<file path="src/rtl/ecg_group_unpacker_if.sv">
// ecg_group_unpacker_if
//   Handshake bundle for the ECG group unpacker.
//   Parser side : grp_valid, grp_data -> unpacker; grp_ready <- unpacker.
//   Output side : out_valid, out_data, out_comp_idx, out_ecg_idx, out_active
//                 <- unpacker; out_ready -> unpacker.
//   modport slave  : the unpacker itself.
//   modport master : the surrounding parser/downstream environment.
interface ecg_group_unpacker_if #(
  parameter int unsigned GRP_W = 16
);
  logic             grp_valid;
  logic [GRP_W-1:0] grp_data;
  logic             grp_ready;
  logic             out_valid;
  logic             out_ready;
  logic [GRP_W-1:0] out_data;
  logic [1:0]       out_comp_idx;
  logic [1:0]       out_ecg_idx;
  logic             out_active;

  modport slave (
    input  grp_valid, grp_data, out_ready,
    output grp_ready, out_valid, out_data, out_comp_idx, out_ecg_idx, out_active
  );

  modport master (
    output grp_valid, grp_data, out_ready,
    input  grp_ready, out_valid, out_data, out_comp_idx, out_ecg_idx, out_active
  );
endinterface

</file>
<file path="src/rtl/ecg_group_unpacker.sv">
// ecg_group_unpacker
//   Walks the ECG slots of one block (component-major, 4 ECGs per component),
//   fetches one parsed group from the parser for every active slot and hands it
//   downstream tagged with component/ECG index. One beat in flight at a time.
//   Ports:
//     clk, rst_n       clock, synchronous active-low reset
//     start            begin a block (ignored while busy)
//     sub_sample_info  0=4:4:4 1=4:2:2 2=4:2:0 3=reserved(4:4:4), latched on start
//     comp_skip        per-component skip flags, latched on start
//     bus (slave)      grp_* parser handshake, out_* downstream beat
//     busy             block in progress
//     done             one-cycle pulse after the last slot
//   Build option: define ECG_ZERO_EMIT_EN to emit a zero beat (out_active=0)
//   for every inactive slot; otherwise inactive slots are skipped silently.
module ecg_group_unpacker #(
  parameter int unsigned GRP_W    = 16,
  parameter int unsigned NUM_COMP = 3
) (
  input  logic                clk,
  input  logic                rst_n,
  input  logic                start,
  input  logic [1:0]          sub_sample_info,
  input  logic [NUM_COMP-1:0] comp_skip,
  ecg_group_unpacker_if.slave bus,
  output logic                busy,
  output logic                done
);

  typedef enum logic [2:0] {IDLE, EVAL, FETCH, HOLD, DONE} state_t;

  state_t              state_q, state_d;
  logic [1:0]          ssi_q;
  logic [NUM_COMP-1:0] skip_q;
  logic [1:0]          comp_q, ecg_q;
  logic [3:0]          skip_ext;
  logic                slot_active, last_slot;
  logic                slot_adv, load_grp, load_zero;
  logic [GRP_W-1:0]    data_q;
  logic [1:0]          tag_comp_q, tag_ecg_q;
  logic                active_q;

  // Activity of the current slot from the latched configuration.
  always_comb begin
    skip_ext                 = '0;
    skip_ext[NUM_COMP-1:0]   = skip_q;
    slot_active              = 1'b1;
    if (skip_ext[comp_q]) begin
      slot_active = 1'b0;
    end else if (comp_q != 2'd0) begin
      case (ssi_q)
        2'd1:    if (ecg_q[1]) slot_active = 1'b0;
        2'd2:    if (ecg_q != 2'd0) slot_active = 1'b0;
        default: ;
      endcase
    end
  end

  assign last_slot = (comp_q == 2'(NUM_COMP - 1)) && (ecg_q == 2'd3);

  always_ff @(posedge clk) begin
    if (!rst_n) state_q <= IDLE;
    else        state_q <= state_d;
  end

  always_comb begin
    state_d   = state_q;
    slot_adv  = 1'b0;
    load_grp  = 1'b0;
    load_zero = 1'b0;
    case (state_q)
      IDLE: if (start) state_d = EVAL;
      EVAL: begin
        if (slot_active) begin
          state_d = FETCH;
        end else begin
`ifdef ECG_ZERO_EMIT_EN
          load_zero = 1'b1;
          state_d   = HOLD;
`else
          if (last_slot) begin
            state_d = DONE;
          end else begin
            slot_adv = 1'b1;
            state_d  = EVAL;
          end
`endif
        end
      end
      FETCH: if (bus.grp_valid) begin
        load_grp = 1'b1;
        state_d  = HOLD;
      end
      HOLD: if (bus.out_ready) begin
        if (last_slot) begin
          state_d = DONE;
        end else begin
          slot_adv = 1'b1;
          state_d  = EVAL;
        end
      end
      DONE:    state_d = IDLE;
      default: state_d = IDLE;
    endcase
  end

  // Configuration and slot counter; config only changes on an accepted start.
  always_ff @(posedge clk) begin
    if (!rst_n) begin
      ssi_q  <= '0;
      skip_q <= '0;
      comp_q <= '0;
      ecg_q  <= '0;
    end else if (state_q == IDLE && start) begin
      ssi_q  <= sub_sample_info;
      skip_q <= comp_skip;
      comp_q <= '0;
      ecg_q  <= '0;
    end else if (slot_adv) begin
      ecg_q <= ecg_q + 2'd1;
      if (ecg_q == 2'd3) comp_q <= comp_q + 2'd1;
    end
  end

  // Output beat register.
  always_ff @(posedge clk) begin
    if (!rst_n) begin
      data_q     <= '0;
      tag_comp_q <= '0;
      tag_ecg_q  <= '0;
      active_q   <= 1'b0;
    end else if (load_grp) begin
      data_q     <= bus.grp_data;
      tag_comp_q <= comp_q;
      tag_ecg_q  <= ecg_q;
      active_q   <= 1'b1;
    end else if (load_zero) begin
      data_q     <= '0;
      tag_comp_q <= comp_q;
      tag_ecg_q  <= ecg_q;
      active_q   <= 1'b0;
    end
  end

  assign bus.grp_ready    = (state_q == FETCH);
  assign bus.out_valid    = (state_q == HOLD);
  assign bus.out_data     = data_q;
  assign bus.out_comp_idx = tag_comp_q;
  assign bus.out_ecg_idx  = tag_ecg_q;
  assign bus.out_active   = active_q;
  assign busy             = (state_q != IDLE);
  assign done             = (state_q == DONE);

endmodule

</file>
<file path="src/flat_wrapper.sv">
// flat-port wrapper written by rule: the top's interface ports become plain ports
module ecg_group_unpacker_flat 
#(
  parameter int unsigned GRP_W    = 16,
  parameter int unsigned NUM_COMP = 3
)
  (clk, rst_n, start, sub_sample_info, comp_skip, busy, done, bus_grp_valid, bus_grp_data, bus_out_ready, bus_grp_ready, bus_out_valid, bus_out_data, bus_out_comp_idx, bus_out_ecg_idx, bus_out_active);
  ecg_group_unpacker_if #(.GRP_W(GRP_W)) bus_i ();
  input  logic clk;
  input  logic rst_n;
  input  logic start;
  input  logic [1:0] sub_sample_info;
  input  logic [NUM_COMP-1:0] comp_skip;
  output logic busy;
  output logic done;
  input wire logic [$bits(bus_i.grp_valid)-1:0] bus_grp_valid;
  input wire logic [$bits(bus_i.grp_data)-1:0] bus_grp_data;
  input wire logic [$bits(bus_i.out_ready)-1:0] bus_out_ready;
  output wire logic [$bits(bus_i.grp_ready)-1:0] bus_grp_ready;
  output wire logic [$bits(bus_i.out_valid)-1:0] bus_out_valid;
  output wire logic [$bits(bus_i.out_data)-1:0] bus_out_data;
  output wire logic [$bits(bus_i.out_comp_idx)-1:0] bus_out_comp_idx;
  output wire logic [$bits(bus_i.out_ecg_idx)-1:0] bus_out_ecg_idx;
  output wire logic [$bits(bus_i.out_active)-1:0] bus_out_active;
  assign bus_i.grp_valid = bus_grp_valid;
  assign bus_i.grp_data = bus_grp_data;
  assign bus_i.out_ready = bus_out_ready;
  assign bus_grp_ready = bus_i.grp_ready;
  assign bus_out_valid = bus_i.out_valid;
  assign bus_out_data = bus_i.out_data;
  assign bus_out_comp_idx = bus_i.out_comp_idx;
  assign bus_out_ecg_idx = bus_i.out_ecg_idx;
  assign bus_out_active = bus_i.out_active;
  ecg_group_unpacker #(.GRP_W(GRP_W), .NUM_COMP(NUM_COMP)) u_core (.clk(clk), .rst_n(rst_n), .start(start), .sub_sample_info(sub_sample_info), .comp_skip(comp_skip), .bus(bus_i), .busy(busy), .done(done));
endmodule
</file>
<file path="config.mk">
export PLATFORM = ihp-sg13g2
export DESIGN_NAME = ecg_group_unpacker_flat
export DESIGN_NICKNAME = d
export VERILOG_FILES = /design/src/rtl/ecg_group_unpacker_if.sv /design/src/rtl/ecg_group_unpacker.sv /design/src/flat_wrapper.sv
export SDC_FILE = /design/constraint.sdc
export NUM_CORES = 1
export LEC_CHECK = 0
export ABC_CLOCK_PERIOD_IN_PS = 930
export BUFFER_PORTS_ARGS = -buffer_cell sg13g2_buf_2
export CAP_MARGIN = 40
export CELL_PAD_IN_SITES_DETAIL_PLACEMENT = 0
export CELL_PAD_IN_SITES_GLOBAL_PLACEMENT = 1
export CORE_ASPECT_RATIO = 1.75
export CORE_UTILIZATION = 37
export DETAILED_ROUTE_END_ITERATION = 7
export PLACE_DENSITY_LB_ADDON = 0.2
export RECOVER_POWER = 100
export SLEW_MARGIN = 15
export SYNTH_ARGS = -nofsm -noshare
export SYNTH_HDL_FRONTEND = slang
export SYNTH_SLANG_ARGS = --single-unit
</file>
<file path="constraint.sdc">
create_clock -name clk -period 0.93 [get_ports clk]
set_clock_uncertainty 0.05 [all_clocks]
set_input_delay 0.0465 -clock clk [delete_from_list [all_inputs] [get_ports clk]]
set_output_delay 0.0465 -clock clk [all_outputs]
set_load 0.02 [all_outputs]
</file>
<file path="ihp-sg13g2_excerpts/config.mk">
# From ihp-sg13g2/config.mk (excerpt)
# A value set with ?= is a default, which the design's own settings replace.
export DONT_USE_CELLS += \
sg13g2_lgcp_1 \
sg13g2_sighold \
sg13g2_slgcp_1 \
sg13g2_dfrbp_2
export IO_PLACER_V ?= Metal2
export IO_PLACER_H ?= Metal3
export CORE_MARGIN ?= 17.5
export PLACE_DENSITY ?= 0.65
export MIN_ROUTING_LAYER    ?= Metal2
export MAX_ROUTING_LAYER    ?= Metal5
</file>
<file path="ihp-sg13g2_excerpts/tech.lef">
# From ihp-sg13g2/lef/sg13g2_tech.lef (excerpt)
LAYER Metal2
  TYPE ROUTING ;
  DIRECTION VERTICAL ;
  PITCH 0.48 ;
  WIDTH 0.20 ;
END Metal2
LAYER Metal3
  TYPE ROUTING ;
  DIRECTION HORIZONTAL ;
  PITCH 0.42 ;
  WIDTH 0.20 ;
END Metal3
LAYER Metal4
  TYPE ROUTING ;
  DIRECTION VERTICAL ;
  PITCH 0.48 ;
  WIDTH 0.20 ;
END Metal4
LAYER Metal5
  TYPE ROUTING ;
  DIRECTION HORIZONTAL ;
  PITCH 0.42 ;
  WIDTH 0.20 ;
END Metal5
# From ihp-sg13g2/lef/sg13g2_stdcell.lef (excerpt)
SITE CoreSite
  CLASS CORE ;
  SIZE 0.48 BY 3.78 ;
END CoreSite
</file>
<file path="ihp-sg13g2_excerpts/setRC.tcl">
# From ihp-sg13g2/setRC.tcl (excerpt)
# kohm/um and pF/um, for estimates until the routed wires are extracted.
set_layer_rc -layer Metal2 -resistance 2.53519E-03 -capacitance 1.69121E-04
set_layer_rc -layer Metal3 -resistance 1.54329E-03 -capacitance 1.82832E-04
set_layer_rc -layer Metal4 -resistance 6.31424E-04 -capacitance 1.66454E-04
set_layer_rc -layer Metal5 -resistance 6.84051E-04 -capacitance 8.57431E-05
set_wire_rc -signal -resistance 2.07259E-03 -capacitance 1.73072E-04
set_wire_rc -clock -resistance 2.48603E-03 -capacitance 1.44812E-04
</file>
<file path="ihp-sg13g2_excerpts/cells.lib">
/* Excerpt of the cell library that the flow read, with its values unchanged. Cells: for some kinds
   of gate, the type with the most total area after synthesis of run 1. It also covers part of the
   worst setup path after synthesis of run 1. Some of that path's arcs have their delay table, in
   full. Of an arc's conditions, only those that set its delay on the path are kept. Everything else
   is left out. */
/* ihp-sg13g2/lib/sg13g2_stdcell_typ_1p20V_25C.lib */
library (sg13g2_stdcell_typ_1p20V_25C) {
  delay_model : table_lookup;
  capacitive_load_unit (1,pf);
  leakage_power_unit : "1pW";
  time_unit : "1ns";
  voltage_unit : "1V";
  nom_temperature : 25;
  nom_voltage : 1.2;
  operating_conditions (sg13g2_stdcell_typ_1p20V_25C) {
    process : 1;
    temperature : 25;
    voltage : 1.2;
  }
  lu_table_template (TIMING_DELAY_7x7ds1) {
    variable_1 : input_net_transition;
    variable_2 : total_output_net_capacitance;
  }
  cell (sg13g2_a21oi_1) {
    area : 9.072;
    cell_leakage_power : 114.477;
    pin (Y) {
      direction : "output";
      function : "!((A1*A2)+B1)";
    }
    pin (A1) {
      direction : "input";
      capacitance : 0.00301392;
    }
    pin (A2) {
      direction : "input";
      capacitance : 0.00304949;
    }
    pin (B1) {
      direction : "input";
      capacitance : 0.00287829;
    }
  }
  cell (sg13g2_a22oi_1) {
    area : 10.8486;
    pin (Y) {
      direction : "output";
      function : "!((A1*A2)+(B1*B2))";
      timing () {
        related_pin : "A2";
        timing_sense : negative_unate;
        timing_type : combinational;
        when : "(A1 * B1)";
        cell_fall (TIMING_DELAY_7x7ds1) {
          index_1 ("0.0186, 0.0966, 0.174, 0.3294, 0.6408, 1.263, 2.5074");
          index_2 ("0.001, 0.0234, 0.039, 0.0648, 0.108, 0.18, 0.3");
          values ( \
            "0.0483823, 0.143352, 0.207556, 0.313234, 0.489833, 0.783476, 1.27286", \
            "0.0785711, 0.180684, 0.24529, 0.35105, 0.527692, 0.821877, 1.31111", \
            "0.0991092, 0.213344, 0.280313, 0.387183, 0.563914, 0.857796, 1.34772", \
            "0.128457, 0.267354, 0.341973, 0.455268, 0.635353, 0.929886, 1.41931", \
            "0.169431, 0.35269, 0.443231, 0.572798, 0.768603, 1.07312, 1.56514", \
            "0.22376, 0.479604, 0.596449, 0.759849, 0.99071, 1.33081, 1.84813", \
            "0.296955, 0.653392, 0.818748, 1.03711, 1.3335, 1.7479, 2.33821" \
          );
        }
      }
    }
    pin (A1) {
      direction : "input";
      capacitance : 0.00310361;
    }
    pin (A2) {
      direction : "input";
      capacitance : 0.00309569;
    }
    pin (B1) {
      direction : "input";
      capacitance : 0.00303787;
    }
    pin (B2) {
      direction : "input";
      capacitance : 0.00301539;
    }
  }
  cell (sg13g2_dfrbpq_1) {
    area : 48.9888;
    cell_leakage_power : 510.516;
    pin (Q) {
      direction : "output";
      function : "IQ";
    }
    pin (CLK) {
      direction : "input";
      capacitance : 0.00276968;
    }
    pin (D) {
      direction : "input";
      capacitance : 0.00141962;
    }
    pin (RESET_B) {
      direction : "input";
      capacitance : 0.00508666;
    }
    ff (IQ,IQN) {
      clear : "RESET_B'";
      clocked_on : "CLK";
      next_state : "D";
    }
  }
  cell (sg13g2_nor3_2) {
    area : 16.3296;
    pin (Y) {
      direction : "output";
      function : "!(A+B+C)";
      timing () {
        related_pin : "C";
        timing_sense : negative_unate;
        timing_type : combinational;
        cell_rise (TIMING_DELAY_7x7ds1) {
          index_1 ("0.0186, 0.0966, 0.174, 0.3294, 0.6408, 1.263, 2.5074");
          index_2 ("0.001, 0.0468, 0.078, 0.1296, 0.216, 0.36, 0.6");
          values ( \
            "0.0462979, 0.253526, 0.390759, 0.617562, 0.997037, 1.62928, 2.68308", \
            "0.0695274, 0.282839, 0.420789, 0.648393, 1.02916, 1.66096, 2.71514", \
            "0.0837911, 0.313448, 0.451341, 0.678827, 1.05892, 1.69223, 2.74592", \
            "0.103388, 0.372808, 0.514885, 0.74282, 1.1224, 1.75539, 2.80949", \
            "0.131708, 0.469908, 0.631673, 0.872589, 1.25616, 1.88833, 2.94145", \
            "0.171893, 0.606864, 0.806901, 1.08925, 1.50625, 2.1514, 3.20189", \
            "0.229713, 0.794729, 1.05377, 1.40776, 1.91268, 2.63493, 3.73142" \
          );
        }
      }
    }
    pin (A) {
      direction : "input";
      capacitance : 0.00575969;
    }
    pin (B) {
      direction : "input";
      capacitance : 0.0057518;
    }
    pin (C) {
      direction : "input";
      capacitance : 0.00557185;
    }
  }
  cell (sg13g2_o21ai_1) {
    area : 9.072;
    cell_leakage_power : 126.64;
    pin (Y) {
      direction : "output";
      function : "!((A1+A2)*B1)";
    }
    pin (A1) {
      direction : "input";
      capacitance : 0.00337155;
    }
    pin (A2) {
      direction : "input";
      capacitance : 0.0033406;
    }
    pin (B1) {
      direction : "input";
      capacitance : 0.00320963;
    }
  }
}
</file>
### After elaboration in Yosys (flattened, before gate mapping)

Index checks and enable logic that the tools add are counted.

* order comparisons: 1
* bitwise gates (word level): 1
* mux-type cells: 23
* reduce and logical (&&, ||, !) cells: 9
* add/sub/neg operators: 2
* equality and inequality tests: 11

Operators by type and width (number)
* 16-bit two-way mux: 1
* 3-bit two-way mux: 5
* 3-bit case mux with 4 select lines: 1
* 1-bit two-way mux: 11
* 2-bit == test, second input constant: 3
* 3-bit by 2-bit == test with 1-bit output, second input constant: 2
* 2-bit != test, second input constant: 3
* 2-bit by 1-bit adder with 2-bit output, second input constant: 2
* 2-bit two-way mux: 2
* 1-bit case mux with 2 select lines: 2
* 2-bit nonzero test: 2
* 3-bit by 1-bit == test with 1-bit output, second input constant: 1
* 3-bit == test, second input constant: 1
* 3-bit logical NOT: 1
* 2-bit by 3-bit less-than comparator with 1-bit output, second input constant: 1
* 3-bit AND reduction: 1
* 3-bit nonzero test: 1
* 1-bit binary-select mux with 2-bit select: 1
* 2-bit by 1-bit == test with 1-bit output, second input constant: 1
* 1-bit logical AND: 2
* 2-bit AND reduction: 1
* 2-bit OR reduction: 1
* 1-bit NOT: 1

* word-level logic and storage cells: 56
* output and inout bits: 25
* flip-flop bits (word level): 33
* bits of input ports: 26

### Logic depth before layout (Yosys ltp)

Gate-level depths: netlist of run 1.

* depth in word-level cells: 8
* gate-level depth with buffers: 6
* gate-level depth less buffers: 5

### Worst setup path after synthesis of run 1

No wires, ideal clock.

* path kind: register to register
* start point: register u_core.comp_q[0]
* end point: register u_core.state_q[1]
* arrival time: 0.800 ns
* period minus slack after synthesis: 0.977 ns
* path slack: -0.047 ns
* cell stages (with the launch flop): 6
* cells stage by stage: dfrbpq_1 mux2_1 a221oi_1 buf_4 a22oi_1 nor3_2

* word-level cells in the longest chain between the ends: 5
* elaborated cells on any way between the ends: 7
* classes of those cells: mux (6); reduce/logical (1)

RTL lines
* start: declaration: RTL line ecg_group_unpacker.sv:34 `logic [1:0] comp_q, ecg_q;`
* start signal: assignment: RTL line ecg_group_unpacker.sv:120 `if (ecg_q == 2'd3) comp_q <= comp_q + 2'd1;`
* 1-bit binary-select mux with 2-bit select or 2-bit nonzero test (tied branches): RTL line ecg_group_unpacker.sv:47, ecg_group_unpacker.sv:49
* 1-bit two-way mux, on equally long branches: RTL line ecg_group_unpacker.sv:47, ecg_group_unpacker.sv:49
* 1-bit two-way mux *: RTL line ecg_group_unpacker.sv:47 `if (skip_ext[comp_q]) begin`
* 3-bit two-way mux *: RTL line ecg_group_unpacker.sv:73 `if (slot_active) begin`
* 3-bit case mux with 4 select lines *: RTL line ecg_group_unpacker.sv:70 `case (state_q)`
* end signal: assignment: RTL line ecg_group_unpacker.sv:62 `else state_q <= state_d;`
* end: declaration: RTL line ecg_group_unpacker.sv:31 `state_t state_q, state_d;`

Every way passes the cells marked *; elsewhere a longest branch is shown, timed or not. The select of a mux whose other input is x is not followed.
A chain may end at the register's enable or synchronous reset.

### Worst setup path in the final report of run 1

Same ends and word-level chain as after synthesis.

### Cells and area after synthesis of run 1, for the excerpt's cell types

Cells by type
* dfrbpq_1: number 33, area of all instances 1616.6 µm²
* a21oi_1: number 31, area of all instances 281.2 µm²
* o21ai_1: number 29, area of all instances 263.1 µm²
* nor3_2: number 1, area of all instances 16.3 µm²
* a22oi_1: number 1, area of all instances 10.8 µm²
* other types (24): number 88, area of all instances 780.2 µm²
* total: number 183, area of all instances 2968.3 µm²

### Worst setup path after synthesis of run 1, arc by arc

No wires, ideal clock.

* path kind: register to register
* launch clock arrival: 0.0000 ns

Arc by arc
* dfrbpq_1: arc CLK->Q, edge in and out rise->rise, input transition 0.0000 ns, fanout 6, load capacitance 0.0194 pF, cell delay 0.2009 ns, output arrival 0.2009 ns
* mux2_1: arc S->X, edge in and out rise->fall, input transition 0.0878 ns, fanout 2, load capacitance 0.0059 pF, cell delay 0.1826 ns, output arrival 0.3835 ns
* a221oi_1: arc B1->Y, edge in and out fall->rise, input transition 0.0434 ns, fanout 1, load capacitance 0.0039 pF, cell delay 0.1297 ns, output arrival 0.5132 ns
* buf_4: arc A->X, edge in and out rise->rise, input transition 0.1198 ns, fanout 9, load capacitance 0.0273 pF, cell delay 0.1434 ns, output arrival 0.6565 ns
* a22oi_1: arc A2->Y, edge in and out rise->fall, input transition 0.0478 ns, fanout 1, load capacitance 0.0054 pF, cell delay 0.0789 ns, output arrival 0.7354 ns
* nor3_2: arc C->Y, edge in and out fall->rise, input transition 0.0744 ns, fanout 1, load capacitance 0.0014 pF, cell delay 0.0648 ns, output arrival 0.8002 ns

* arrival time: 0.8002 ns
* required time: 0.7529 ns
* path slack: -0.0473 ns

==> impl_metrics.csv, run 1 <==
group,metric,value,unit
power_and_ir_drop,p_int,2.79,mW
clocking,clock-sinks,33,
power_and_ir_drop,p_sw,0.732,mW
worst_hold_path,min_path_type,"in -> reg",
setup_path,crit_type,"reg -> reg",
grt,grt_pass1_wl,11.1,mm
sta,final.setup.worst_slack,-0.160,ns
grt,antenna_found_initial,0,
die,tapCellCount,0,
layout,num_antenna_cells,0,
power_and_ir_drop,p_leak,191,nW
yosys,seq_area_frac_synth,0.545,
setup_path,cp_max_fo,8,
power_and_ir_drop,switching_share,0.208,
sta,final-hold-violation-count,0,
clocking,cts_made_buffers,9,
yosys,yosysTopAreaCell,"dfrbpq_1",
placement,io_buffers,50,
clocking,insertion_delay,0.22,ns
detailed_routing,drc_errors,0,
yosys,synth_area,2970,µm²
sta,drv_fanout,0,
detailed_routing,dr.pass1.iters,6,
yosys,netlist.area_leader.share,0.545,
power_and_ir_drop,pwr_density_cell,681,nW/µm²
setup_path,r2r_cells,5,
grt,grt_overflow,0,
detailed_routing,avgViaCountPerCell,5.11,
power_and_ir_drop,p_seq_frac,0.575,
setup_path,cp_slowest_cell,"dfrbpq_2",
setup_path,max_stage_delay,0.21,ns
power_and_ir_drop,clkPwrFrac,0.211,
layout,area_growth,74.6,%
layout,drive_above_1_share,0.369,
detailed_routing,vias,1831,
yosys,synth-seq-cells,33,
grt,grt_use_total,0.0662,
die,design.core.area,7620,µm²
clocking,htreeDepth,3,
sta,worstMarginPinSlew,0.219,ns
layout,fillCellCount,399,
setup_path,worstPathArrival,1.14,ns
grt,grt_start_max_net_pins,9,
sta,setup_viol,29,
die,core.rowCount,30,
setup_path,critPathLaunchType,"flop",
clocking,clock_path_buffers,2,
setup_path,endpoint_kind,"flop",
run,drv_cap,0,
sta,max_freq,918,MHz
clocking,clk_pin_slew_worst_paths,0.04,ns
yosys,synth_ff_type,"dfrbpq_1",
yosys,avgSynthCellArea,16.2,µm²
die,die_w,103,µm
layout,fin_nets,379,
yosys,synth.distinct_cells,29,
placement,gp_congestion,0.471,
detailed_routing,wirelength,7.62,mm
sta,setup_tns,-2.27,ns
detailed_routing,routedWlPerCell,21.3,µm
die,die_h,153,µm
detailed_routing,drtAntennaViolNets,0,
clocking,cts_tree,"done",
detailed_routing,drtIter0Drc,81,
sta,drv_slew,0,
outcome,violations,"setup timing",
yosys,synthCells,183,
layout,final_util,0.680,
worst_hold_path,worstHoldPathCells,3,
power_and_ir_drop,pwr-share-comb,0.214,
sta,max-slew-margin-rel,0.913,
yosys,yosys-top-cells-area,"dfrbpq_1, a21oi_1, o21ai_1",
layout,layout_common_cells,"buf_1, buf_2, tiehi, o21ai_1, dfrbpq_1",
die,start_util,0.390,
sta,period_needed,1.09,ns
placement,dp_hpwl,5.31,mm
clocking,cts-root-buf,"buf_4",
sta,grt_setup_unrepaired,"true",
setup_path,cp.required,0.98,ns
layout,final_common_cell,"buf_1",
yosys,yosysWarnings,1,
power_and_ir_drop,vdd_drop_max,0.00579,V
placement,preCtsSetupSlack,-0.112,ns
die,dieArea,15800,µm²
grt,grt_pass1_vias,1772,
setup_path,crit_chain,"mux2_1, a221oi_1, buf_4, a22oi_1, nor3_2",
outcome,run_status,"finished, violations left",
sta,post-route-period-util,1.17,
die,ios,51,
path summary, 6_finish.rpt:
check                                                from                                 endpoint  slack, ns
hold / removal                                      rst_n             u_core.ecg_q[0]$_SDFFE_PP0P_       0.04
setup reg to reg            u_core.comp_q[0]$_SDFFE_PP0P_           u_core.state_q[1]$_SDFFE_PN0P_      -0.16
setup / recovery            u_core.comp_q[0]$_SDFFE_PP0P_           u_core.state_q[1]$_SDFFE_PN0P_      -0.16
hold reg to reg   u_core.bus.out_comp_idx[0]$_SDFFE_PN0P_  u_core.bus.out_comp_idx[0]$_SDFFE_PN0P_       0.26
cells in the mapped netlist, types with 2 or more instances:
library cell  instances
or3_1                 4
dfrbpq_1             33
nand2_1              31
a21oi_1              31
nor2_1                6
nand2_2               2
mux2_1                2
a21o_1                2
buf_1                 6
nand4_1               2
o21ai_1              29
a221oi_1              2
buf_2                 2
nand3_1               8
inv_1                 6
nand2b_1              3
nor2_2                2
worst max-delay path, delay by kind of cell, from the launching register on:
| kind | cells | cell delay, ns |
|---|---|---|
| compound gates | 2 | 0.28 |
| mux | 1 | 0.18 |
| flops | 1 | 0.21 |
| buf+inv | 1 | 0.18 |
| simple gates | 1 | 0.07 |
what timing repair did:
action / CTS / global route
hold buffers: 22 / 0
hold endpoints to repair: 23 / 0
setup buffers: 11 / 7
endpoints found under the setup margin: 18 / 37
gates resized for setup: 37 / 68
pin swaps: 13 / 34
metrics by stage:
stage                     hold WS (ns)  std cells  power (mW)  cell area (µm²)
after floorplan                 0.0811        215        2.28             3210
after detailed placement         0.172        303        2.47             3960
after global placement           0.168        303        2.47             3960
after CTS                      0.00947        352        3.35             4730
after global routing            0.0242        358        3.68             5180
final                           0.0434        358        3.53             5180
cell type report:
class | instances | area, µm² | share of cell area
multi-input combinational | 133 | 1460 | 0.281
inverter | 7 | 47.2 | 0.00910
clock inverter | 7 | 38.1 | 0.00735
tie | 33 | 240 | 0.0462
timing repair buffer | 136 | 1640 | 0.317
sequential | 33 | 1630 | 0.314
clock buffer | 9 | 131 | 0.0252
power groups by stage:
stage,Sequential [mW],Clock [mW],Combinational [mW]
finish,2.03,0.745,0.754
global route,2.03,0.833,0.813
CTS,2.03,0.761,0.568
detailed placement,2.04,0,0.423
global placement,2.04,0,0.424
floorplan,2.06,0,0.213
registers in the layout, indices dropped and copies added, names as in the netlist:
name,count
u_core.bus.out_active,1
u_core.bus.out_comp_idx,2
u_core.bus.out_data,16
u_core.bus.out_ecg_idx,2
u_core.comp_q,2
u_core.ecg_q,2
u_core.skip_q,3
u_core.ssi_q,2
u_core.state_q,3
cells by family after synthesis:
kind of cell           count (synthesis)  synth area share
AOI/OAI and AO/OA                     65             0.205
buffers and inverters                 16            0.0391
DFF                                   33             0.545
muxes                                  2            0.0122
other                                  1           0.00245
and+or+nand+nor                       66             0.196
layer usage:
layer | wire [µm] | vias to the layer above | global-route usage
Metal5 | 0 | - | 0
Metal2 | 4770 | 818 | 0.196
Metal1 | - | 982 | -
Metal3 | 2620 | 31 | 0.0840
Metal4 | 241 | 0 | 0
Power figures use the tool's default switching activity.
==> run 2: changes to the inputs <==
--- a/config.mk
+++ b/config.mk
@@ -5,13 +5,14 @@
 export SDC_FILE = /design/constraint.sdc
 export NUM_CORES = 1
 export LEC_CHECK = 0
+export ABC_AREA = 1
 export ABC_CLOCK_PERIOD_IN_PS = 930
 export BUFFER_PORTS_ARGS = -buffer_cell sg13g2_buf_2
 export CAP_MARGIN = 40
 export CELL_PAD_IN_SITES_DETAIL_PLACEMENT = 0
 export CELL_PAD_IN_SITES_GLOBAL_PLACEMENT = 1
 export CORE_ASPECT_RATIO = 1.75
-export CORE_UTILIZATION = 37
+export CORE_UTILIZATION = 36
 export DETAILED_ROUTE_END_ITERATION = 7
 export PLACE_DENSITY_LB_ADDON = 0.2
 export RECOVER_POWER = 100
==> run 2 against run 1 <==
Effect of this change:
- the flow still finishes with violations (setup timing)
- core utilization shrank 3.9 points
- sequential cell count is the same
- power grew 9.6%
- combinational power grew 23%
- clock power is essentially flat
- highest routed layer is now Metal5
==> impl_metrics.csv, run 2 <==
group,metric,value,unit
yosys,yosys-top-cells-area,"dfrbpq_1, a21oi_1, o21ai_1",
setup_path,max_stage_delay,0.21,ns
yosys,synth_ff_type,"dfrbpq_1",
grt,grt_overflow,0,
layout,ff_latch_area,1630,µm²
clocking,clock-sinks,33,
die,start_util,0.378,
detailed_routing,vias,1684,
layout,area_growth,69.6,%
layout,multi_input_area,1030,µm²
yosys,synth-seq-cells,33,
layout,num_antenna_cells,0,
placement,dp_hpwl,4.65,mm
placement,numPlacedInstances,292,
clocking,clock_path_buffers,2,
die,dieArea,15700,µm²
outcome,violations,"setup timing",
placement,io_buffers,50,
sta,drv_fanout,0,
power_and_ir_drop,p_leak,202,nW
grt,grt_use_total,0.0632,
setup_path,cp.required,0.98,ns
layout,fillCellCount,408,
clocking,clk_pin_slew_worst_paths,0.04,ns
detailed_routing,drc_errors,0,
power_and_ir_drop,vdd_drop_max,0.00620,V
setup_path,endpoint_kind,"flop",
setup_path,cp_slowest_cell,"dfrbpq_2",
placement,preCtsSetupSlack,-0.116,ns
layout,layout_common_cells,"buf_1, inv_1, tiehi, buf_2",
power_and_ir_drop,p_sw,0.862,mW
detailed_routing,dr.pass1.iters,6,
sta,final-hold-violation-count,0,
sta,worstMarginPinSlew,0.182,ns
grt,grt_pass1_wl,10.5,mm
detailed_routing,highest_layer,"Metal5",
sta,post-route-period-util,1.20,
power_and_ir_drop,p_int,3.00,mW
die,ios,51,
layout,largest_reg_flops,16,
sta,setup_viol,34,
placement,gp_congestion,0.529,
layout,final_util,0.641,
clocking,insertion_delay,0.22,ns
die,die_w,102,µm
setup_path,critPathLaunchType,"flop",
yosys,avgSynthCellArea,15.9,µm²
sta,max-slew-margin-rel,0.927,
clocking,cts-root-buf,"buf_4",
yosys,netlist.area_leader.share,0.565,
grt,grt_pass1_vias,1607,
clocking,htreeDepth,3,
setup_path,cp_max_fo,4,
setup_path,rrSetupSlack,-0.18,ns
die,die_h,153,µm
detailed_routing,routedWlPerCell,19.3,µm
yosys,synth.distinct_cells,23,
sta,grt_setup_unrepaired,"true",
yosys,synth_area,2860,µm²
layout,drive_above_1_share,0.268,
layout,final_common_cell,"buf_1",
run,drv_cap,0,
power_and_ir_drop,pwr_density_cell,797,nW/µm²
outcome,run_status,"finished, violations left",
yosys,yosysTopAreaCell,"dfrbpq_1",
worst_hold_path,min_path_type,"in -> reg",
power_and_ir_drop,switching_share,0.223,
sta,drv_slew,0,
sta,final.setup.worst_slack,-0.182,ns
layout,fin_cells,354,
die,core.rowCount,30,
detailed_routing,dr_wl_metal4,171,µm
detailed_routing,drtIter0Drc,90,
detailed_routing,avgViaCountPerCell,4.76,
layout,fin_nets,375,
setup_path,crit_chain,"inv_4, buf_8, buf_8, nand3_1, nand3_1, buf_1, o21ai_1, a21oi_1",
setup_path,critical_path_buf_inv_count,4,
grt,antenna_found_initial,0,
clocking,cts_tree,"done",
detailed_routing,wirelength,6.83,mm
power_and_ir_drop,clkPwrFrac,0.193,
yosys,yosysWarnings,1,
yosys,yosysMostFrequentCell,"dfrbpq_1",
yosys,synth_commonest_cells,"dfrbpq_1, a21oi_1, inv_1",
setup_path,worstPathArrival,1.16,ns
die,tapCellCount,0,
detailed_routing,drtAntennaViolNets,0,
grt,grt_start_max_net_pins,9,
detailed_routing,wl_metal2,4.41,mm
setup_path,crit_type,"reg -> reg",
power_and_ir_drop,pwr-share-comb,0.240,
die,design.core.area,7570,µm²
setup_path,path_delay_family,"buffers and inverters",
clocking,cts_made_buffers,9,
yosys,synthCells,180,
power_and_ir_drop,p_seq_frac,0.567,
sta,period_needed,1.11,ns
detailed_routing,routed-wl-metal3,2.23,mm
yosys,seq_area_frac_synth,0.565,
sta,max_freq,899,MHz
-- run 2: tightest hold or removal path: stages --
cell     delay, ns
buf_2         0.07
nand2_2       0.04
nand2_2       0.09
nand3_1       0.07
a21oi_2       0.05
-- run 2: power groups by stage --
stage               clock network (mW)  logic (mW)  registers, mW
floorplan                            0       0.281           2.25
global placement                     0       0.594           2.21
detailed placement                   0       0.593           2.21
CTS                              0.774       0.815           2.19
global route                     0.843        1.01           2.20
finish                           0.746       0.927           2.19
-- run 2: what timing repair did --
| action | CTS | global route |
|---|---|---|
| hold buffers | 22 | 0 |
| setup buffers | 17 | 9 |
| endpoints found under the hold margin | 21 | 0 |
| pin swaps | 16 | 20 |
| resized for setup | 34 | 17 |
| endpoints found under the setup margin | 30 | 36 |
-- run 2: per-stage QoR --
stage / hold slack [ns] / instance area [µm²] / TNS [ns] / power (mW)
floorplan: 0.0960 / 3110 / -0.352 / 2.53
global placement: 0.161 / 3780 / -0.678 / 2.80
detailed placement: 0.165 / 3780 / -0.854 / 2.81
CTS: 0.0860 / 4700 / -1.02 / 3.78
global route: 0.110 / 4850 / -5.19 / 4.05
finish: 0.119 / 4850 / -3.12 / 3.86
-- run 2: logic make-up (layout without fill, tap and decap cells) --
kind of cell	after synthesis	count (layout)	synth area share
xor+xnor	1	1	0.00508
flops	33	33	0.565
other cells	1	33	0.00254
simple gates	41	41	0.138
buf+inv	44	186	0.0971
compound gates	60	60	0.192
-- run 2: final timing paths --
path,startpoint,endpoint,cells past startpoint
max,u_core.state_q[1]$_SDFFE_PN0P_,u_core.state_q[1]$_SDFFE_PN0P_,8
min,bus_out_ready,u_core.comp_q[1]$_SDFFE_PP0P_,5
max reg2reg,u_core.state_q[1]$_SDFFE_PN0P_,u_core.state_q[1]$_SDFFE_PN0P_,8
min reg2reg,u_core.bus.out_data[15]$_SDFFE_PN0P_,u_core.bus.out_data[15]$_SDFFE_PN0P_,2
-- run 2: metal layers --
layer | vias to the layer above | global-route usage
Metal1 | 927 | -
Metal2 | 718 | 0.194
Metal3 | 37 | 0.0751
Metal4 | 2 | 0
Metal5 | - | 0
-- run 2: cell type report --
| type | count | area share |
|---|---|---|
| Timing Repair Buffer | 133 | 0.321 |
| Clock inverter | 7 | 0.00786 |
| Multi-Input combinational cell | 102 | 0.212 |
| Clock buffer | 9 | 0.0269 |
| Inverter | 37 | 0.0468 |
| Sequential cell | 33 | 0.336 |
| Tie cell | 33 | 0.0494 |
==> run 3: changes to the inputs <==
--- a/config.mk
+++ b/config.mk
@@ -6,7 +6,7 @@
 export NUM_CORES = 1
 export LEC_CHECK = 0
 export ABC_AREA = 1
-export ABC_CLOCK_PERIOD_IN_PS = 930
+export ABC_CLOCK_PERIOD_IN_PS = 900
 export BUFFER_PORTS_ARGS = -buffer_cell sg13g2_buf_2
 export CAP_MARGIN = 40
 export CELL_PAD_IN_SITES_DETAIL_PLACEMENT = 0
@@ -16,7 +16,7 @@
 export DETAILED_ROUTE_END_ITERATION = 7
 export PLACE_DENSITY_LB_ADDON = 0.2
 export RECOVER_POWER = 100
-export SLEW_MARGIN = 15
+export SLEW_MARGIN = 25
 export SYNTH_ARGS = -nofsm -noshare
 export SYNTH_HDL_FRONTEND = slang
 export SYNTH_SLANG_ARGS = --single-unit
==> constraint.sdc (replaced) <==
create_clock -name clk -period 0.9 [get_ports clk]
set_clock_uncertainty 0.05 [all_clocks]
set_input_delay 0.045 -clock clk [delete_from_list [all_inputs] [get_ports clk]]
set_output_delay 0.045 -clock clk [all_outputs]
set_load 0.02 [all_outputs]
==> run 3 against run 2 <==
Effect of this change:
- the run still ends with setup timing unresolved
- setup slack better by 0.038 ns
- critical path type unchanged
- design area is 1.0% lower
- core utilization is 0.67 points lower
- final cell count is 2.0% higher
- sequential power is 3% higher
- global-route usage is 0.16 points lower
- via count is 3.6% lower
- critical endpoint is now u_core.comp_q[0]$_SDFFE_PP0P_
- combinational power is 1% higher
- highest routed layer is now Metal4
- hold slack worse by 0.070 ns
- clock power is 2.9% higher
- sequential share of layout area is 0.32 points higher
- register-to-register slack better by 0.04 ns
==> impl_metrics.csv, run 3 (synthesis gave the netlist of run 2 again) <==
group,metric,value,unit
grt,grt_pass1_vias,1641,
grt,grt_pass1_wl,10.3,mm
clocking,cts-root-buf,"buf_4",
grt,grt_overflow,0,
clocking,cts_tree,"done",
sta,post-route-period-util,1.16,
clocking,cts_made_buffers,9,
die,dieArea,15700,µm²
grt,antenna_found_initial,0,
detailed_routing,drtAntennaViolNets,0,
die,core.rowCount,30,
sta,final-hold-violation-count,0,
power_and_ir_drop,pwr_density_cell,826,nW/µm²
run,drv_cap,0,
sta,worstMarginPinSlew,0.161,ns
detailed_routing,highest_layer,"Metal4",
placement,gp_congestion,0.522,
detailed_routing,wirelength,6.66,mm
setup_path,cp.required,0.95,ns
detailed_routing,avgViaCountPerCell,4.50,
setup_path,critPathLaunchType,"flop",
layout,stdcell_area,4800,µm²
clocking,htreeDepth,3,
placement,preCtsSetupSlack,-0.141,ns
clocking,insertion_delay,0.22,ns
power_and_ir_drop,switching_share,0.222,
sta,max_freq,957,MHz
detailed_routing,vias,1623,
sta,grt_setup_unrepaired,"true",
die,design.core.area,7570,µm²
die,die_w,102,µm
layout,fillCellCount,427,
power_and_ir_drop,total_power,3.96,mW
power_and_ir_drop,vdd_drop_max,0.00860,V
outcome,violations,"setup timing",
die,tapCellCount,0,
worst_hold_path,min_path_type,"in -> reg",
die,start_util,0.378,
die,die_h,153,µm
sta,hold_slack,0.0483,ns
placement,place_area,3870,µm²
layout,drive_above_1_share,0.249,
sta,setup_viol,34,
sta,setup_tns,-2.31,ns
detailed_routing,dr.pass1.iters,4,
clocking,clock-sinks,33,
sta,drv_slew,0,
layout,final_common_cell,"buf_1",
sta,final.setup.worst_slack,-0.145,ns
power_and_ir_drop,clkPwrFrac,0.194,
grt,grt_start_max_net_pins,9,
setup_path,worstPathArrival,1.09,ns
clocking,clk_pin_slew_worst_paths,0.04,ns
layout,fin_nets,382,
power_and_ir_drop,p_leak,202,nW
setup_path,endpoint_kind,"flop",
die,ios,51,
power_and_ir_drop,pwr-share-comb,0.237,
layout,layout_common_cells,"buf_1, inv_1, tiehi, buf_2, a21oi_1",
sta,max-slew-margin-rel,0.936,
detailed_routing,routed-wl-metal3,2.12,mm
layout,area_growth,67.8,%
power_and_ir_drop,p_seq_frac,0.569,
sta,drv_fanout,0,
power_and_ir_drop,p_int,3.08,mW
placement,io_buffers,50,
detailed_routing,routedWlPerCell,18.5,µm
layout,fin_cells,361,
layout,final_util,0.634,
clocking,clock_path_buffers,2,
power_and_ir_drop,p_sw,0.879,mW
grt,grt_use_total,0.0616,
layout,num_antenna_cells,0,
sta,period_needed,1.04,ns
placement,numPlacedInstances,299,
detailed_routing,drtIter0Drc,67,
placement,dp_hpwl,4.80,mm
detailed_routing,wl_metal2,4.43,mm
detailed_routing,drc_errors,0,
layout,largest_reg_flops,16,
detailed_routing,dr_wl_metal4,120,µm
setup_path,cp_max_fo,5,
outcome,run_status,"finished, violations left",
setup_path,crit_type,"reg -> reg",
## run 3: cell types whose count changed in the layout (fill, tap and decap cells not counted), sizes merged
cell	delta
buf	+7
## run 3: repair_timing
action | in CTS | in global routing
hold buffers | 22 | 0
endpoints found under the setup margin | 27 | 36
gates resized for setup | 23 | 20
hold endpoints to repair | 21 | 0
setup buffers | 21 | 11
pin swaps | 8 | 16
gates cloned | 0 | 0
## run 3: path summary, 6_finish.rpt
path	start	to	slack, ns	cells after the start
max reg2reg	u_core.state_q[0]$_SDFFE_PN0P_	u_core.comp_q[0]$_SDFFE_PP0P_	-0.14	7
max	u_core.state_q[0]$_SDFFE_PN0P_	u_core.comp_q[0]$_SDFFE_PP0P_	-0.14	7
min	rst_n	u_core.bus.out_comp_idx[0]$_SDFFE_PN0P_	0.05	4
min reg2reg	u_core.bus.out_comp_idx[1]$_SDFFE_PN0P_	u_core.bus.out_comp_idx[1]$_SDFFE_PN0P_	0.23	2
## run 3: area by class of cell
cell class / instances / area (µm²) / area share
Multi-Input combinational cell: 102 / 1010 / 0.210
Clock inverter: 7 / 38.1 / 0.00794
Timing Repair Buffer: 140 / 1530 / 0.318
Sequential cell: 33 / 1630 / 0.340
Clock buffer: 9 / 131 / 0.0272
Inverter: 37 / 227 / 0.0473
Tie cell: 33 / 240 / 0.0499
## run 3: worst max-delay path: stages, from the launching register on
cell and delay (ns):
dfrbpq_2 0.22, inv_4 0.04, nor3_2 0.13, nor2b_2 0.17
nand2_2 0.06, nand2_2 0.08, nand3_1 0.09, a21oi_1 0.08
## run 3: routing by layer
| layer | vias up | GRT usage |
|---|---|---|
| Metal1 | 943 | - |
| Metal2 | 659 | 0.190 |
| Metal3 | 21 | 0.0719 |
| Metal4 | 0 | 0.000932 |
| Metal5 | - | 0 |
## run 3: power by group through the flow
stage	Clock [mW]	Sequential [mW]	Combinational, mW
3_5_place_dp	0	2.28	0.648
4_1_cts	0.794	2.26	0.847
3_3_place_gp	0	2.28	0.648
2_1_floorplan	0	2.33	0.292
6_report	0.768	2.26	0.938
5_1_grt	0.867	2.27	1.03
